===== src/rtl/vending_pkg.sv =====
// vending_pkg: constants and FSM encoding shared by the vending blocks
//   PRICE          sale threshold (also used by the seller block)
//   COIN_1/COIN_2  coin_den encodings for 1-unit and 2-unit coins
//   state_t        payout FSM states
package vending_pkg;
  localparam int PRICE = 5;
  localparam logic COIN_1 = 1'b0;
  localparam logic COIN_2 = 1'b1;
  typedef enum logic [1:0] {IDLE = 2'd0, REQ = 2'd1, REL = 2'd2} state_t;
endpackage


===== src/rtl/change_fifo.sv =====
// change_fifo: show-ahead FIFO of pending change amounts
//   clk, clr      clock, async active-high reset (empties the FIFO)
//   push, din     write din unless full (a push into a full FIFO is dropped)
//   pop, dout     dout is the head entry; pop advances it unless empty
//   full, empty   occupancy flags
//   count         occupancy, 0..DEPTH
module change_fifo #(
  parameter int W = 4,
  parameter int DEPTH = 4
) (
  input  logic                       clk,
  input  logic                       clr,
  input  logic                       push,
  input  logic                       pop,
  input  logic [W-1:0]               din,
  output logic [W-1:0]               dout,
  output logic                       full,
  output logic                       empty,
  output logic [$clog2(DEPTH):0]     count
);
  localparam int AW = $clog2(DEPTH);
  logic [W-1:0] mem [DEPTH];
  logic [AW-1:0] wp, rp;
  logic wr, rd;
  assign full = count == (AW+1)'(DEPTH);
  assign empty = count == '0;
  assign wr = push && !full;
  assign rd = pop && !empty;
  assign dout = mem[rp];
  always_ff @(posedge clk)
    if (wr) mem[wp] <= din;
  always_ff @(posedge clk or posedge clr)
    if (clr) begin
      wp <= '0;
      rp <= '0;
      count <= '0;
    end else begin
      if (wr) wp <= wp + 1'b1;
      if (rd) rp <= rp + 1'b1;
      count <= count + (AW+1)'(wr) - (AW+1)'(rd);
    end
endmodule


===== src/rtl/change_dispenser.sv =====
// change_dispenser: detects sales from the seller and pays the change out coin by coin
//   clk, clr              clock, async active-high reset
//   val, ex               seller amount and change owed (ex valid in the sale cycle)
//   hopper_ack            hopper has ejected the requested coin (level)
//   coin_req, coin_den    coin request (level) and denomination (0 = 1-unit, 1 = 2-unit)
//   vend                  one-cycle pulse per sale
//   busy, ovf, pending    payout activity, sticky change-dropped flag, FIFO occupancy
module change_dispenser import vending_pkg::*; #(
  parameter int PRICE = vending_pkg::PRICE,
  parameter int W = 4,
  parameter int DEPTH = 4
) (
  input  logic                   clk,
  input  logic                   clr,
  input  logic [W-1:0]           val,
  input  logic [W-1:0]           ex,
  input  logic                   hopper_ack,
  output logic                   coin_req,
  output logic                   coin_den,
  output logic                   vend,
  output logic                   busy,
  output logic                   ovf,
  output logic [$clog2(DEPTH):0] pending
);
  state_t state;
  logic ge, sale_d, sale, push, pop, full, empty;
  logic [W-1:0] rem, dout;
  assign ge = val >= W'(PRICE);
  assign sale = ge && !sale_d;
  assign push = sale && ex != '0;
  // pop only where the FSM loads rem: from IDLE, or from REL once the current amount is done
  assign pop = !empty && (state == IDLE || (state == REL && !hopper_ack && rem == '0));
  assign busy = state != IDLE || pending != '0;
  change_fifo #(.W(W), .DEPTH(DEPTH)) u_fifo (
    .clk(clk), .clr(clr), .push(push), .pop(pop), .din(ex),
    .dout(dout), .full(full), .empty(empty), .count(pending)
  );
  always_ff @(posedge clk or posedge clr)
    if (clr) begin
      sale_d <= 1'b0;
      vend <= 1'b0;
      ovf <= 1'b0;
    end else begin
      sale_d <= ge;
      vend <= sale;
      if (push && full) ovf <= 1'b1;
    end
  always_ff @(posedge clk or posedge clr)
    if (clr) begin
      state <= IDLE;
      rem <= '0;
      coin_req <= 1'b0;
      coin_den <= COIN_1;
    end else
      case (state)
        IDLE:
          if (pop) begin
            rem <= dout;
            coin_den <= (dout >= W'(2)) ? COIN_2 : COIN_1;
            coin_req <= 1'b1;
            state <= REQ;
          end
        REQ:
          if (hopper_ack) begin
            rem <= rem - ((coin_den == COIN_2) ? W'(2) : W'(1));
            coin_req <= 1'b0;
            state <= REL;
          end
        REL:
          if (!hopper_ack) begin
            if (rem != '0) begin
              coin_den <= (rem >= W'(2)) ? COIN_2 : COIN_1;
              coin_req <= 1'b1;
              state <= REQ;
            end else if (pop) begin
              rem <= dout;
              coin_den <= (dout >= W'(2)) ? COIN_2 : COIN_1;
              coin_req <= 1'b1;
              state <= REQ;
            end else
              state <= IDLE;
          end
        default: state <= IDLE;
      endcase
endmodule

===== config.mk =====
export PLATFORM = asap7
export DESIGN_NAME = change_dispenser
export DESIGN_NICKNAME = d
export VERILOG_FILES = /design/src/rtl/vending_pkg.sv /design/src/rtl/change_fifo.sv /design/src/rtl/change_dispenser.sv
export SDC_FILE = /design/constraint.sdc
export NUM_CORES = 1
export LEC_CHECK = 0
export BUFFER_PORTS_ARGS = -buffer_cell BUFx2_ASAP7_75t_R
export CAP_MARGIN = 10
export CORE_MARGIN = 1.5
export CORE_UTILIZATION = 43
export CORNER = BC
export CTS_CLUSTER_DIAMETER = 15
export DETAILED_ROUTE_END_ITERATION = 8
export PLACE_DENSITY = 0.65
export SYNTH_ARGS = -nofsm -noshare
export SYNTH_HDL_FRONTEND = slang
export SYNTH_SLANG_ARGS = --single-unit

===== constraint.sdc =====
# times in ps, capacitances in fF
create_clock -name clk -period 230 [get_ports clk]
set_clock_uncertainty 10 [all_clocks]
set_input_delay 11.5 -clock clk [delete_from_list [all_inputs] [get_ports clk]]
set_output_delay 11.5 -clock clk [all_outputs]
set_load 3 [all_outputs]

===== asap7_excerpts/config.mk =====
# From asap7/config.mk (excerpt)
# A value set with ?= is a default, which the design's own settings replace.
export DONT_USE_CELLS          = *x1p*_ASAP7* *xp*_ASAP7*
export DONT_USE_CELLS          += SDF* ICG*
export MIN_ROUTING_LAYER       ?= M2
export MIN_CLK_ROUTING_LAYER   ?= M4
export MAX_ROUTING_LAYER       ?= M7

===== asap7_excerpts/tech.lef =====
# From asap7/lef/asap7_tech_1x_201209.lef (excerpt)
LAYER M2
  TYPE ROUTING ;
  DIRECTION HORIZONTAL ;
  WIDTH 0.018 ;
  PITCH 0.045 0.036 ;
END M2
LAYER M3
  TYPE ROUTING ;
  DIRECTION VERTICAL ;
  PITCH 0.036 ;
  WIDTH 0.018 ;
END M3
LAYER M4
  TYPE ROUTING ;
  DIRECTION HORIZONTAL ;
  PITCH 0.048 ;
  WIDTH 0.024 ;
END M4
LAYER M5
  TYPE ROUTING ;
  DIRECTION VERTICAL ;
  PITCH 0.048 ;
  WIDTH 0.024 ;
END M5
LAYER M6
  TYPE ROUTING ;
  DIRECTION HORIZONTAL ;
  PITCH 0.064 ;
  WIDTH 0.032 ;
END M6
LAYER M7
  TYPE ROUTING ;
  DIRECTION VERTICAL ;
  PITCH 0.064 ;
  WIDTH 0.032 ;
  TYPE ROUTING ;
  DIRECTION VERTICAL ;
END M7
# From asap7/lef/asap7sc7p5t_28_R_1x_220121a.lef (excerpt)
SITE asap7sc7p5t
  CLASS CORE ;
  SIZE 0.054 BY 0.270 ;
END asap7sc7p5t

===== asap7_excerpts/setRC.tcl =====
# From asap7/setRC.tcl (excerpt)
# kohm/um and fF/um, for estimates until the routed wires are extracted.
set_layer_rc -layer M2 -resistance 4.62311E-02 -capacitance 1.84542E-01
set_layer_rc -layer M3 -resistance 3.63251E-02 -capacitance 1.53955E-01
set_layer_rc -layer M4 -resistance 2.03083E-02 -capacitance 1.89434E-01
set_layer_rc -layer M5 -resistance 1.93005E-02 -capacitance 1.71593E-01
set_layer_rc -layer M6 -resistance 1.18619E-02 -capacitance 1.76146E-01
set_layer_rc -layer M7 -resistance 1.25311E-02 -capacitance 1.47030E-01
set_wire_rc -signal -resistance 3.23151E-02 -capacitance 1.73323E-01
set_wire_rc -clock -resistance 5.13971E-02 -capacitance 1.44549E-01

===== asap7_excerpts/cells.lib =====
/* Excerpt of the cell library that the flow read, with its values unchanged. Cells: for some kinds
   of gate, the type with the most instances after synthesis. Some cells of the worst setup path
   after synthesis are included. Delay tables are given for some arcs of that path. Where several
   tables fit an arc's edges, the slowest sets its delay; tables that set no delay on this path are
   left out. Further tables are examples, with their first few index points only. Units and nominal
   conditions, the same in each file, are given once. Other cells, attributes and tables are
   omitted. */
/* asap7/lib/NLDM/asap7sc7p5t_AO_RVT_FF_nldm_211120.lib.gz */
library (asap7sc7p5t_AO_RVT_FF_nldm_211120) {
  delay_model : table_lookup;
  capacitive_load_unit (1,ff);
  leakage_power_unit : "1pW";
  time_unit : "1ps";
  voltage_unit : "1V";
  nom_temperature : 0;
  nom_voltage : 0.77;
  operating_conditions (PVT_0P77V_0C) {
    process : 1;
    temperature : 0;
    voltage : 0.77;
  }
  power_lut_template (power_template_7x7_x1) {
    variable_1 : input_transition_time;
    variable_2 : total_output_net_capacitance;
  }
  cell (AO21x1_ASAP7_75t_R) {
    area : 0.08748;
    leakage_power () {
      value : 82.0151;
    }
    pin (Y) {
      direction : output;
      function : "(A1 * A2) + (B)";
      max_capacitance : 46.08;
      internal_power () {
        related_pin : "B";
        when : "(!A1 * !A2)";
        rise_power (power_template_7x7_x1) {
          index_1 ("5, 10");
          index_2 ("0.72, 1.44, 2.88");
          values ( \
            "0.124563, 0.130423, 0.135505", \
            "0.118582, 0.123404, 0.128664" \
          );
        }
      }
    }
    pin (A1) {
      direction : input;
      capacitance : 0.620008;
    }
    pin (A2) {
      direction : input;
      capacitance : 0.634173;
    }
    pin (B) {
      direction : input;
      capacitance : 0.634463;
    }
  }
}
/* asap7/lib/NLDM/asap7sc7p5t_INVBUF_RVT_FF_nldm_220122.lib.gz */
library (asap7sc7p5t_INVBUF_RVT_FF_nldm_211120) {
  cell (INVx1_ASAP7_75t_R) {
    area : 0.04374;
    leakage_power () {
      value : 32.6162;
    }
    pin (Y) {
      direction : output;
      function : "!A";
      max_capacitance : 46.08;
    }
    pin (A) {
      direction : input;
      capacitance : 0.683716;
    }
  }
}
/* asap7/lib/NLDM/asap7sc7p5t_SIMPLE_RVT_FF_nldm_211120.lib.gz */
library (asap7sc7p5t_SIMPLE_RVT_FF_nldm_250407) {
  lu_table_template (delay_template_7x7) {
    variable_1 : input_net_transition;
    variable_2 : total_output_net_capacitance;
  }
  cell (AND2x2_ASAP7_75t_R) {
    area : 0.08748;
    pin (Y) {
      direction : output;
      function : "(A * B)";
      max_capacitance : 92.16;
      timing () {
        related_pin : "B";
        timing_sense : positive_unate;
        timing_type : combinational;
        cell_fall (delay_template_7x7) {
          index_1 ("5, 10, 20, 40, 80, 160, 320");
          index_2 ("1.44, 2.88, 5.76, 11.52, 23.04, 46.08, 92.16");
          values ( \
            "13.9294, 16.1726, 19.993, 26.9498, 40.448, 67.2566, 120.767", \
            "15.5715, 17.8149, 21.6388, 28.6146, 42.1023, 68.8939, 122.448", \
            "18.7696, 20.9977, 24.8384, 31.8057, 45.2973, 72.1149, 125.675", \
            "23.5796, 25.9486, 29.8863, 36.932, 50.426, 77.243, 130.764", \
            "30.38, 32.9329, 37.0757, 44.2087, 57.7727, 84.57, 138.107", \
            "40.1348, 43.0062, 47.404, 54.7516, 68.3536, 95.1079, 148.678", \
            "54.5025, 57.6843, 62.6229, 70.5026, 84.3015, 110.899, 164.382" \
          );
        }
      }
    }
    pin (A) {
      direction : input;
      capacitance : 0.565527;
    }
    pin (B) {
      direction : input;
      capacitance : 0.577011;
    }
  }
  cell (FAx1_ASAP7_75t_R) {
    area : 0.20412;
    pin (CON) {
      direction : output;
      function : "(!A * !B) + (!A * !CI) + (!B * !CI)";
      max_capacitance : 46.08;
      timing () {
        related_pin : "CI";
        timing_sense : negative_unate;
        timing_type : combinational;
        when : "(!A * B)";
        cell_rise (delay_template_7x7) {
          index_1 ("5, 10, 20, 40, 80, 160, 320");
          index_2 ("0.72, 1.44, 2.88, 5.76, 11.52, 23.04, 46.08");
          values ( \
            "13.4748, 17.357, 24.9282, 39.8634, 69.5852, 128.93, 247.564", \
            "14.9002, 18.8075, 26.4331, 41.4159, 71.1427, 130.533, 249.192", \
            "17.9819, 21.8717, 29.5052, 44.5427, 74.3594, 133.754, 252.422", \
            "23.0376, 27.7676, 35.8551, 50.8996, 80.7694, 140.195, 258.893", \
            "29.8491, 36.0523, 46.5197, 63.7903, 93.7402, 153.196, 271.911", \
            "39.5308, 47.439, 60.9668, 83.2717, 119.301, 179.353, 298.026", \
            "53.6574, 63.7387, 81.1901, 110.409, 157.159, 230.078, 350.627" \
          );
        }
      }
    }
    pin (SN) {
      direction : output;
      function : "(A * B * !CI) + (A * !B * CI) + (!A * B * CI) + (!A * !B * !CI)";
      max_capacitance : 46.08;
    }
    pin (A) {
      direction : input;
      capacitance : 2.04328;
    }
    pin (B) {
      direction : input;
      capacitance : 2.24198;
    }
    pin (CI) {
      direction : input;
      capacitance : 1.65129;
    }
  }
  cell (NOR2x1_ASAP7_75t_R) {
    area : 0.08748;
    cell_leakage_power : 45.8729;
    leakage_power () {
      value : 45.8729;
    }
    pin (Y) {
      direction : output;
      function : "(!A * !B)";
      max_capacitance : 46.08;
    }
    pin (A) {
      direction : input;
      capacitance : 1.08944;
    }
    pin (B) {
      direction : input;
      capacitance : 1.10419;
    }
  }
}
/* asap7/lib/NLDM/asap7sc7p5t_SEQ_RVT_FF_nldm_220123.lib */
library (asap7sc7p5t_SEQ_RVT_FF_nldm_220123) {
  lu_table_template (delay_template_7x7) {
    variable_1 : input_net_transition;
    variable_2 : total_output_net_capacitance;
  }
  power_lut_template (passive_power_template_7x1) {
    variable_1 : input_transition_time;
  }
  cell (DFFASRHQNx1_ASAP7_75t_R) {
    area : 0.37908;
    leakage_power () {
      value : 190.671;
    }
    pin (QN) {
      direction : output;
      function : "IQN";
      max_capacitance : 46.08;
      timing () {
        related_pin : "CLK";
        timing_sense : non_unate;
        timing_type : rising_edge;
        cell_fall (delay_template_7x7) {
          index_1 ("5, 10, 20, 40, 80, 160, 320");
          index_2 ("0.72, 1.44, 2.88, 5.76, 11.52, 23.04, 46.08");
          values ( \
            "36.5224, 40.4407, 46.7566, 56.3899, 71.9257, 99.6584, 153.253", \
            "38.0546, 41.9779, 48.2945, 57.9249, 73.4601, 101.169, 154.744", \
            "40.8568, 44.7739, 51.0991, 60.73, 76.2625, 103.966, 157.508", \
            "45.0069, 48.9207, 55.2367, 64.8754, 80.4174, 108.155, 161.747", \
            "50.5199, 54.4289, 60.7485, 70.3828, 85.9414, 113.695, 167.257", \
            "57.7569, 61.6462, 67.9493, 77.5765, 93.1119, 120.851, 174.49", \
            "66.8251, 70.6945, 76.9778, 86.5942, 102.135, 129.85, 183.41" \
          );
        }
      }
    }
    pin (CLK) {
      direction : input;
      capacitance : 0.503152;
      internal_power () {
        when : "(!D * !RESETN * !SETN * !QN)";
        rise_power (passive_power_template_7x1) {
          index_1 ("5, 10");
          values ( \
            "0.3345, 0.32966" \
          );
        }
      }
    }
    pin (D) {
      direction : input;
      capacitance : 0.623429;
    }
    pin (RESETN) {
      direction : input;
      capacitance : 0.802909;
    }
    pin (SETN) {
      direction : input;
      capacitance : 1.16446;
    }
    ff (IQN,IQNN) {
      clear : "!SETN";
      clocked_on : "CLK";
      next_state : "!D";
      preset : "!RESETN";
    }
  }
}

* Word level (Yosys, flattened, before mapping)
Memories as Yosys holds them, arrays and structs flattened. Cells that the tools add are included.
Cells by class: order comparisons 3, reduce and logical (&&, ||, !) cells 27, equality and inequality tests 7, add/sub/neg operators 5, multiplexer cells 25
Operators with widths (count):
- 4-bit 2-to-1 mux | 4
- 1-bit 2-to-1 mux | 13
- 4-bit one-hot mux with 3 select lines | 1
- 4-bit by 2-bit greater-or-equal comparator with 1-bit output, second input constant | 2
- 1-bit logical AND | 8
- 2-bit 2-to-1 mux | 4
- 4-bit nonzero test | 2
- 2-bit inequality test, second input constant | 3
- 2-bit one-hot mux with 3 select lines | 1
- 3-bit AND reduction | 2
- 3-bit nonzero test | 2
- 2-bit by 1-bit adder with 2-bit output, second input constant | 2
- 4-bit by 3-bit greater-or-equal comparator with 1-bit output, second input constant | 1
- 1-bit logical NOT | 4
- 4-bit logical NOT | 1
- 4-bit AND reduction | 1
- 2-bit nonzero test | 2
- 4-bit by 2-bit subtractor with 4-bit output | 1
- 3-bit by 1-bit adder with 3-bit output | 1
- 3-bit equality test, second input constant | 1
- 3-bit logical NOT | 1
- 1-bit one-hot mux with 3 select lines | 1
- 3-bit by 1-bit subtractor with 3-bit output | 1
- 2-bit by 1-bit equality test with 1-bit output, second input constant | 1
- 6 further kinds | 7
Word-level totals: output and inout port bits 8, input port bits 11, memories 1, bits in writable memories 16, word-level logic and storage cells 78, bits in registers 18
Memories:
- u_fifo.mem | depth 4, width 4, rd ports 1, clocked after memory_dff 0, wr ports 1, RTL line change_fifo.sv:22 | logic [W-1:0] mem [DEPTH];

* Longest topological paths before layout
depth after elaboration 9, gate-level depth with buffers 8, gate-level depth less buffers 8

* By module
From an unflattened synthesis, not the netlist that was laid out.
Unflattened totals: cell total of the unflattened synthesis 208, area total of the unflattened synthesis 27.950 µm²
Modules (own cells, without submodules):
- change_fifo | sequential area each 7.319 µm², cells each 131, area an instance 17.350 µm², instances 1
- change_dispenser | sequential area each 4.170 µm², cells each 77, area an instance 10.600 µm², instances 1

* Worst setup path after synthesis
OpenSTA, ideal clock, no wires.
path type flip-flop to flip-flop, start reg rem[2], end reg u_fifo.count[2], path slack -6.3 ps, arrival 211.6 ps, period minus slack after synthesis 236.3 ps, required time 205.3 ps, path buffers 0, stages on the path, launching flop included 9, setup time 14.7 ps, path through DFFASRHQNx1 > AND3x1 > AO21x2 > OA211x2 > AO21x1 > AND2x2 > FAx1 > XNOR2x2 > XNOR2x2
Between the ends: cells in the longest elaborated chain, start to end 6
RTL lines:
- start: declaration | RTL line change_dispenser.sv:27 | logic [W-1:0] rem, dout;
- start signal: assignment | RTL line change_dispenser.sv:58 | rem <= dout;
- start signal: assignment | RTL line change_dispenser.sv:65 | rem <= rem - ((coin_den == COIN_2) ? W'(2) : W'(1));
- start signal: assignment | RTL line change_dispenser.sv:76 | rem <= dout;
- 4-bit logical NOT | RTL line change_dispenser.sv:32 | assign pop = !empty && (state == IDLE || (state == REL && !hopper_ack && rem == '0));
- 1-bit logical AND | RTL line change_dispenser.sv:32
- 1-bit logical OR | RTL line change_dispenser.sv:32
- 1-bit logical AND | RTL line change_dispenser.sv:32
- 1-bit logical AND | RTL line change_fifo.sv:28 | assign rd = pop && !empty;
- 3-bit by 1-bit subtractor with 3-bit output | RTL line change_fifo.sv:40 | count <= count + (AW+1)'(wr) - (AW+1)'(rd);
- end signal: assignment | RTL line change_fifo.sv:40
- end: declaration | RTL line change_fifo.sv:19 | output logic [$clog2(DEPTH):0] count
No other way between the ends. A chain may end at the register's enable or synchronous reset.

* Worst setup path in the final report
start reg rem[3], end reg u_fifo.count[2]
Same word-level chain as after synthesis.

* Cells and area after synthesis, for the excerpt's cell types
Cells by type:
- INVx1 | count 28, total area 1.225 µm²
- AO21x1 | count 24, total area 2.100 µm²
- NOR2x1 | count 20, total area 1.750 µm²
- DFFASRHQNx1 | count 18, total area 6.823 µm²
- AND2x2 | count 6, total area 0.525 µm²
- FAx1 | count 1, total area 0.204 µm²
- other types (27) | count 92, total area 13.035 µm²
- total | count 189, total area 25.661 µm²

* Cell delays on the worst setup path before layout
OpenSTA, ideal clock, no wires.
Start of the path: path type flip-flop to flip-flop, clock arrival at the launching flip-flop 0.0 ps
Arcs:
- DFFASRHQNx1 | pins CLK -> QN, edge in and out rise -> fall, input transition 0.0 ps, fanout 3, output load 2.61 fF, arc delay 44.0 ps, output arrival 44.0 ps
- AND3x1 | pins B -> Y, edge in and out fall -> fall, input transition 25.4 ps, fanout 2, output load 1.21 fF, arc delay 17.5 ps, output arrival 61.5 ps
- AO21x2 | pins A2 -> Y, edge in and out fall -> fall, input transition 8.7 ps, fanout 3, output load 2.61 fF, arc delay 19.7 ps, output arrival 81.3 ps
- OA211x2 | pins B -> Y, edge in and out fall -> fall, input transition 11.3 ps, fanout 4, output load 3.17 fF, arc delay 30.9 ps, output arrival 112.1 ps
- AO21x1 | pins A2 -> Y, edge in and out fall -> fall, input transition 15.6 ps, fanout 2, output load 1.65 fF, arc delay 19.1 ps, output arrival 131.2 ps
- AND2x2 | pins B -> Y, edge in and out fall -> fall, input transition 11.6 ps, fanout 1, output load 1.65 fF, arc delay 16.4 ps, output arrival 147.6 ps
- FAx1 | pins CI -> CON, edge in and out fall -> rise, input transition 7.8 ps, fanout 1, output load 1.01 fF, arc delay 15.9 ps, output arrival 163.5 ps
- XNOR2x2 | pins B -> Y, edge in and out rise -> fall, input transition 32.1 ps, fanout 1, output load 0.92 fF, arc delay 28.3 ps, output arrival 191.8 ps
- XNOR2x2 | pins B -> Y, edge in and out fall -> rise, input transition 7.5 ps, fanout 1, output load 0.62 fF, arc delay 19.7 ps, output arrival 211.6 ps
At the end point: arrival 211.6 ps, required time 205.3 ps, path slack -6.3 ps

==> flow_summary.ini <==
[drt]
wl_per_cell_um = 1.39
dr.pass1.iters = 2
drtIter0Drc = 37
viasPerCell = 5.57
ant_nets = 0
vias = 1727
drc = 0
routed_wl_um = 430

[critical_path]
cpMostUsedCell = XNOR2x2
setup.worst_path.start_class = register
cp.depth = 8
end_kind = register
required_ps = 247
crit_family = compound AO/OA/AOI/OAI gates
cp_max_fo = 2
worstPathArrival_ps = 246
crit_type = reg2reg
cp_slowest_stage_delay_ps = 46
r2r_cells = 8
cp.buffers_inverters = 0
cp_slowest_cell = DFFASRHQNx1
worst_r2r_endpoint = u_fifo.count[2]$_DFF_PP0_
r2r_setup_slack_ps = 0.4
path_cells = AND3x1 -> AO21x2 -> OA211x2 -> AO21x1 -> AND2x2 -> FAx1 -> XNOR2x2 -> XNOR2x2
r2r_start = rem[3]$_DFFE_PP0P_

[timing]
relSlewSlack = 0.640
fin_crit_sh = 0.998
setup_tns_ps = 0
tightest_slew_ps = 115
rsz0062_at_grt = yes
finalHoldViolations = 0
finalCriticalPeriod_ps = 230
setup_viol = 0
timing.fmax_mhz = 4360
hold_ws_ps = 2.81
maxSlewViolCount = 0

[yosys]
syn_inst = 189
synth-compound-area-share = 0.205
yosys.area_share.simple = 0.210
syn_area_um2 = 25.7
synthAdderAreaFrac = 0.00795
syn-mean-instance-area_um2 = 0.136
yosys_warnings = 1
seq_area_frac_synth = 0.448
synth-seq-cells = 34
synthXorXnorAreaFrac = 0.0438
yosysUniqueCellTypes = 33
synth_comb_area_leader = simple AND/OR/NAND/NOR gates

[final_layout]
final_cell_mix = BUFx2, INVx1, AO21x1
final_util = 0.556
syn_to_final_growth_pct = 25.6
drive_above_1_share = 0.382
postLayoutCellArea_um2 = 32.2
antenna_cells = 0
layout_commonest_cell = BUFx2
nNetsFinal = 265

[global_routing]
grt_pass1_vias = 1587
overflow = 0
track_usage = 0.0497
grt_max_degree = 19
grt_pass1_wl_um = 727

[pwr]
seq_power_share = 0.331
clkPwrFrac = 0.154
pwr-share-comb = 0.515
swShare = 0.342
p_int_w = 0.000989
ir_worst_vdd_uv = 7760
switching_power_w = 0.000515
leakage_nw = 17.5
p_per_area_nw_per_um2 = 46600
p_total_w = 0.00150

[cts]
clockBufferDepth = 2
clock-root-buffer = BUFx2
cts_tree = done
cts_num_sinks = 34
path_clk_slew_ps = 25
clock_latency_ps = 39
numCtsBuffers = 5
ctsHtreeMaxLevel = 2
post-cts-setup-buffer-count = 0

[placement]
dpl-instance-area_um2 = 29.7
io_buffers = 18
hpwl_um = 317
gp_congestion = 0.520

[run]
maxCapViolations = 0

[floorplanning]
die_w_um = 10.7
die_h_um = 10.7
start_util = 0.443
die_area_um2 = 115
io_pins = 19
design.core.area_um2 = 58.0
placementRows = 28

[worst_hold_path]
holdCritStartpoint = ex[1]
hold_path.class = in2reg
worstHoldEndpoint = u_fifo.mem[3][1]$_DFFE_PP_
holdPathStages = 4

[outcome]
status = finished, final reports clean
## worst min-delay path, cell delays in order
cell and delay [ps]:
BUFx2 10, BUFx2 13, BUFx3 14, AO21x1 15
## metal layers
layer	vias up	wire [um]	GRT usage
M4	13	28	0.0197
M2	943	196	0.119
M5	0	11	0.0156
M1	725	-	-
M6	0	0	0
M3	46	193	0.0894
M7	-	0	0
## cell families (layout without fill, tap and decap cells)
kind of cell	Yosys count	count (layout)
and+or+nand+nor	58	58
AOI/OAI and AO/OA	50	50
buffers and inverters	38	86
DFF	34	34
xor gates and xnor gates	7	7
adders and majority gates	1	1
other	1	18
## power groups by stage
stage	sequential (W)	clock (W)	combinational, W
finish	0.000498	0.000231	0.000775
global route	0.000506	0.000242	0.000812
CTS	0.000498	0.000235	0.000777
detailed placement	0.000507	0	0.000769
global placement	0.000506	0	0.000766
floorplan	0.000506	0	0.000651
## per-stage QoR
step,setup WS [ps],std cells
detailed placement,4.32,285
floorplan,-6.29,206
global placement,7.65,285
finish,0.403,310
global route,-3.93,310
CTS,-0.208,308
## synthesized netlist by cell type (all sizes together)
library cell  count  area [um2]
AND4              6       0.612
AO21             25        2.20
NAND2            10       0.875
OAI21             3       0.350
DFFHQN           16        4.67
OAI22             1       0.146
AOI22             1       0.146
OA21              7       0.714
OA211             9        1.05
XOR2              1       0.160
NOR3              1       0.160
OR4               1       0.102
OR3               2       0.190
AO221             2       0.321
BUF               9       0.889
AND3              6       0.525
NOR2             20        1.75
DFFASRHQN        18        6.82
AND2              7       0.700
AOI221            1       0.204
FA                1       0.204
AOI21             1       0.117
XNOR2             6       0.962
INV              29        1.28
TIEHI             1      0.0437
OR2               5       0.467
## sequential cells by signal, summed over array words and instances, names as in the netlist
name,cells
u_fifo.rp,2
sale_d,1
u_fifo.wp,2
u_fifo.count,3
state,2
coin_req,1
vend,1
ovf,1
coin_den,1
rem,4
u_fifo.mem,16
## cell type report
| cell class | count | area (um2) |
|---|---|---|
| Sequential cell | 34 | 11.5 |
| Multi-Input combinational cell | 116 | 12.0 |
| Timing Repair Buffer | 49 | 3.78 |
| Inverter | 29 | 1.28 |
| Fill cell | 316 | 25.7 |
| Clock buffer | 8 | 1.31 |
| Tap cell | 56 | 1.63 |
| Tie cell | 18 | 0.787 |
## how the worst max path moves through the flow
| stage | from | endpoint | slack, ps |
|---|---|---|---|
| after global routing | rem[3]$_DFFE_PP0P_ | u_fifo.count[2]$_DFF_PP0_ | -4 |
| after CTS | rem[3]$_DFFE_PP0P_ | u_fifo.count[2]$_DFF_PP0_ | -0.2 |
| final | rem[3]$_DFFE_PP0P_ | u_fifo.count[2]$_DFF_PP0_ | 0.4 |
| after floorplan | rem[2]$_DFFE_PP0P_ | u_fifo.count[2]$_DFF_PP0_ | -6 |
| after global placement | rem[3]$_DFFE_PP0P_ | u_fifo.count[2]$_DFF_PP0_ | 8 |
| after detailed placement | rem[3]$_DFFE_PP0P_ | u_fifo.count[2]$_DFF_PP0_ | 4 |
## repair_timing
action                                 in CTS  in global routing
setup endpoints to repair                   1                  1
endpoints found under the hold margin      41                  1
gates cloned                                0                  0
hold buffers                               15                  2
resized for setup                           0                  0
Note: power is estimated with default switching activity, not from simulation.
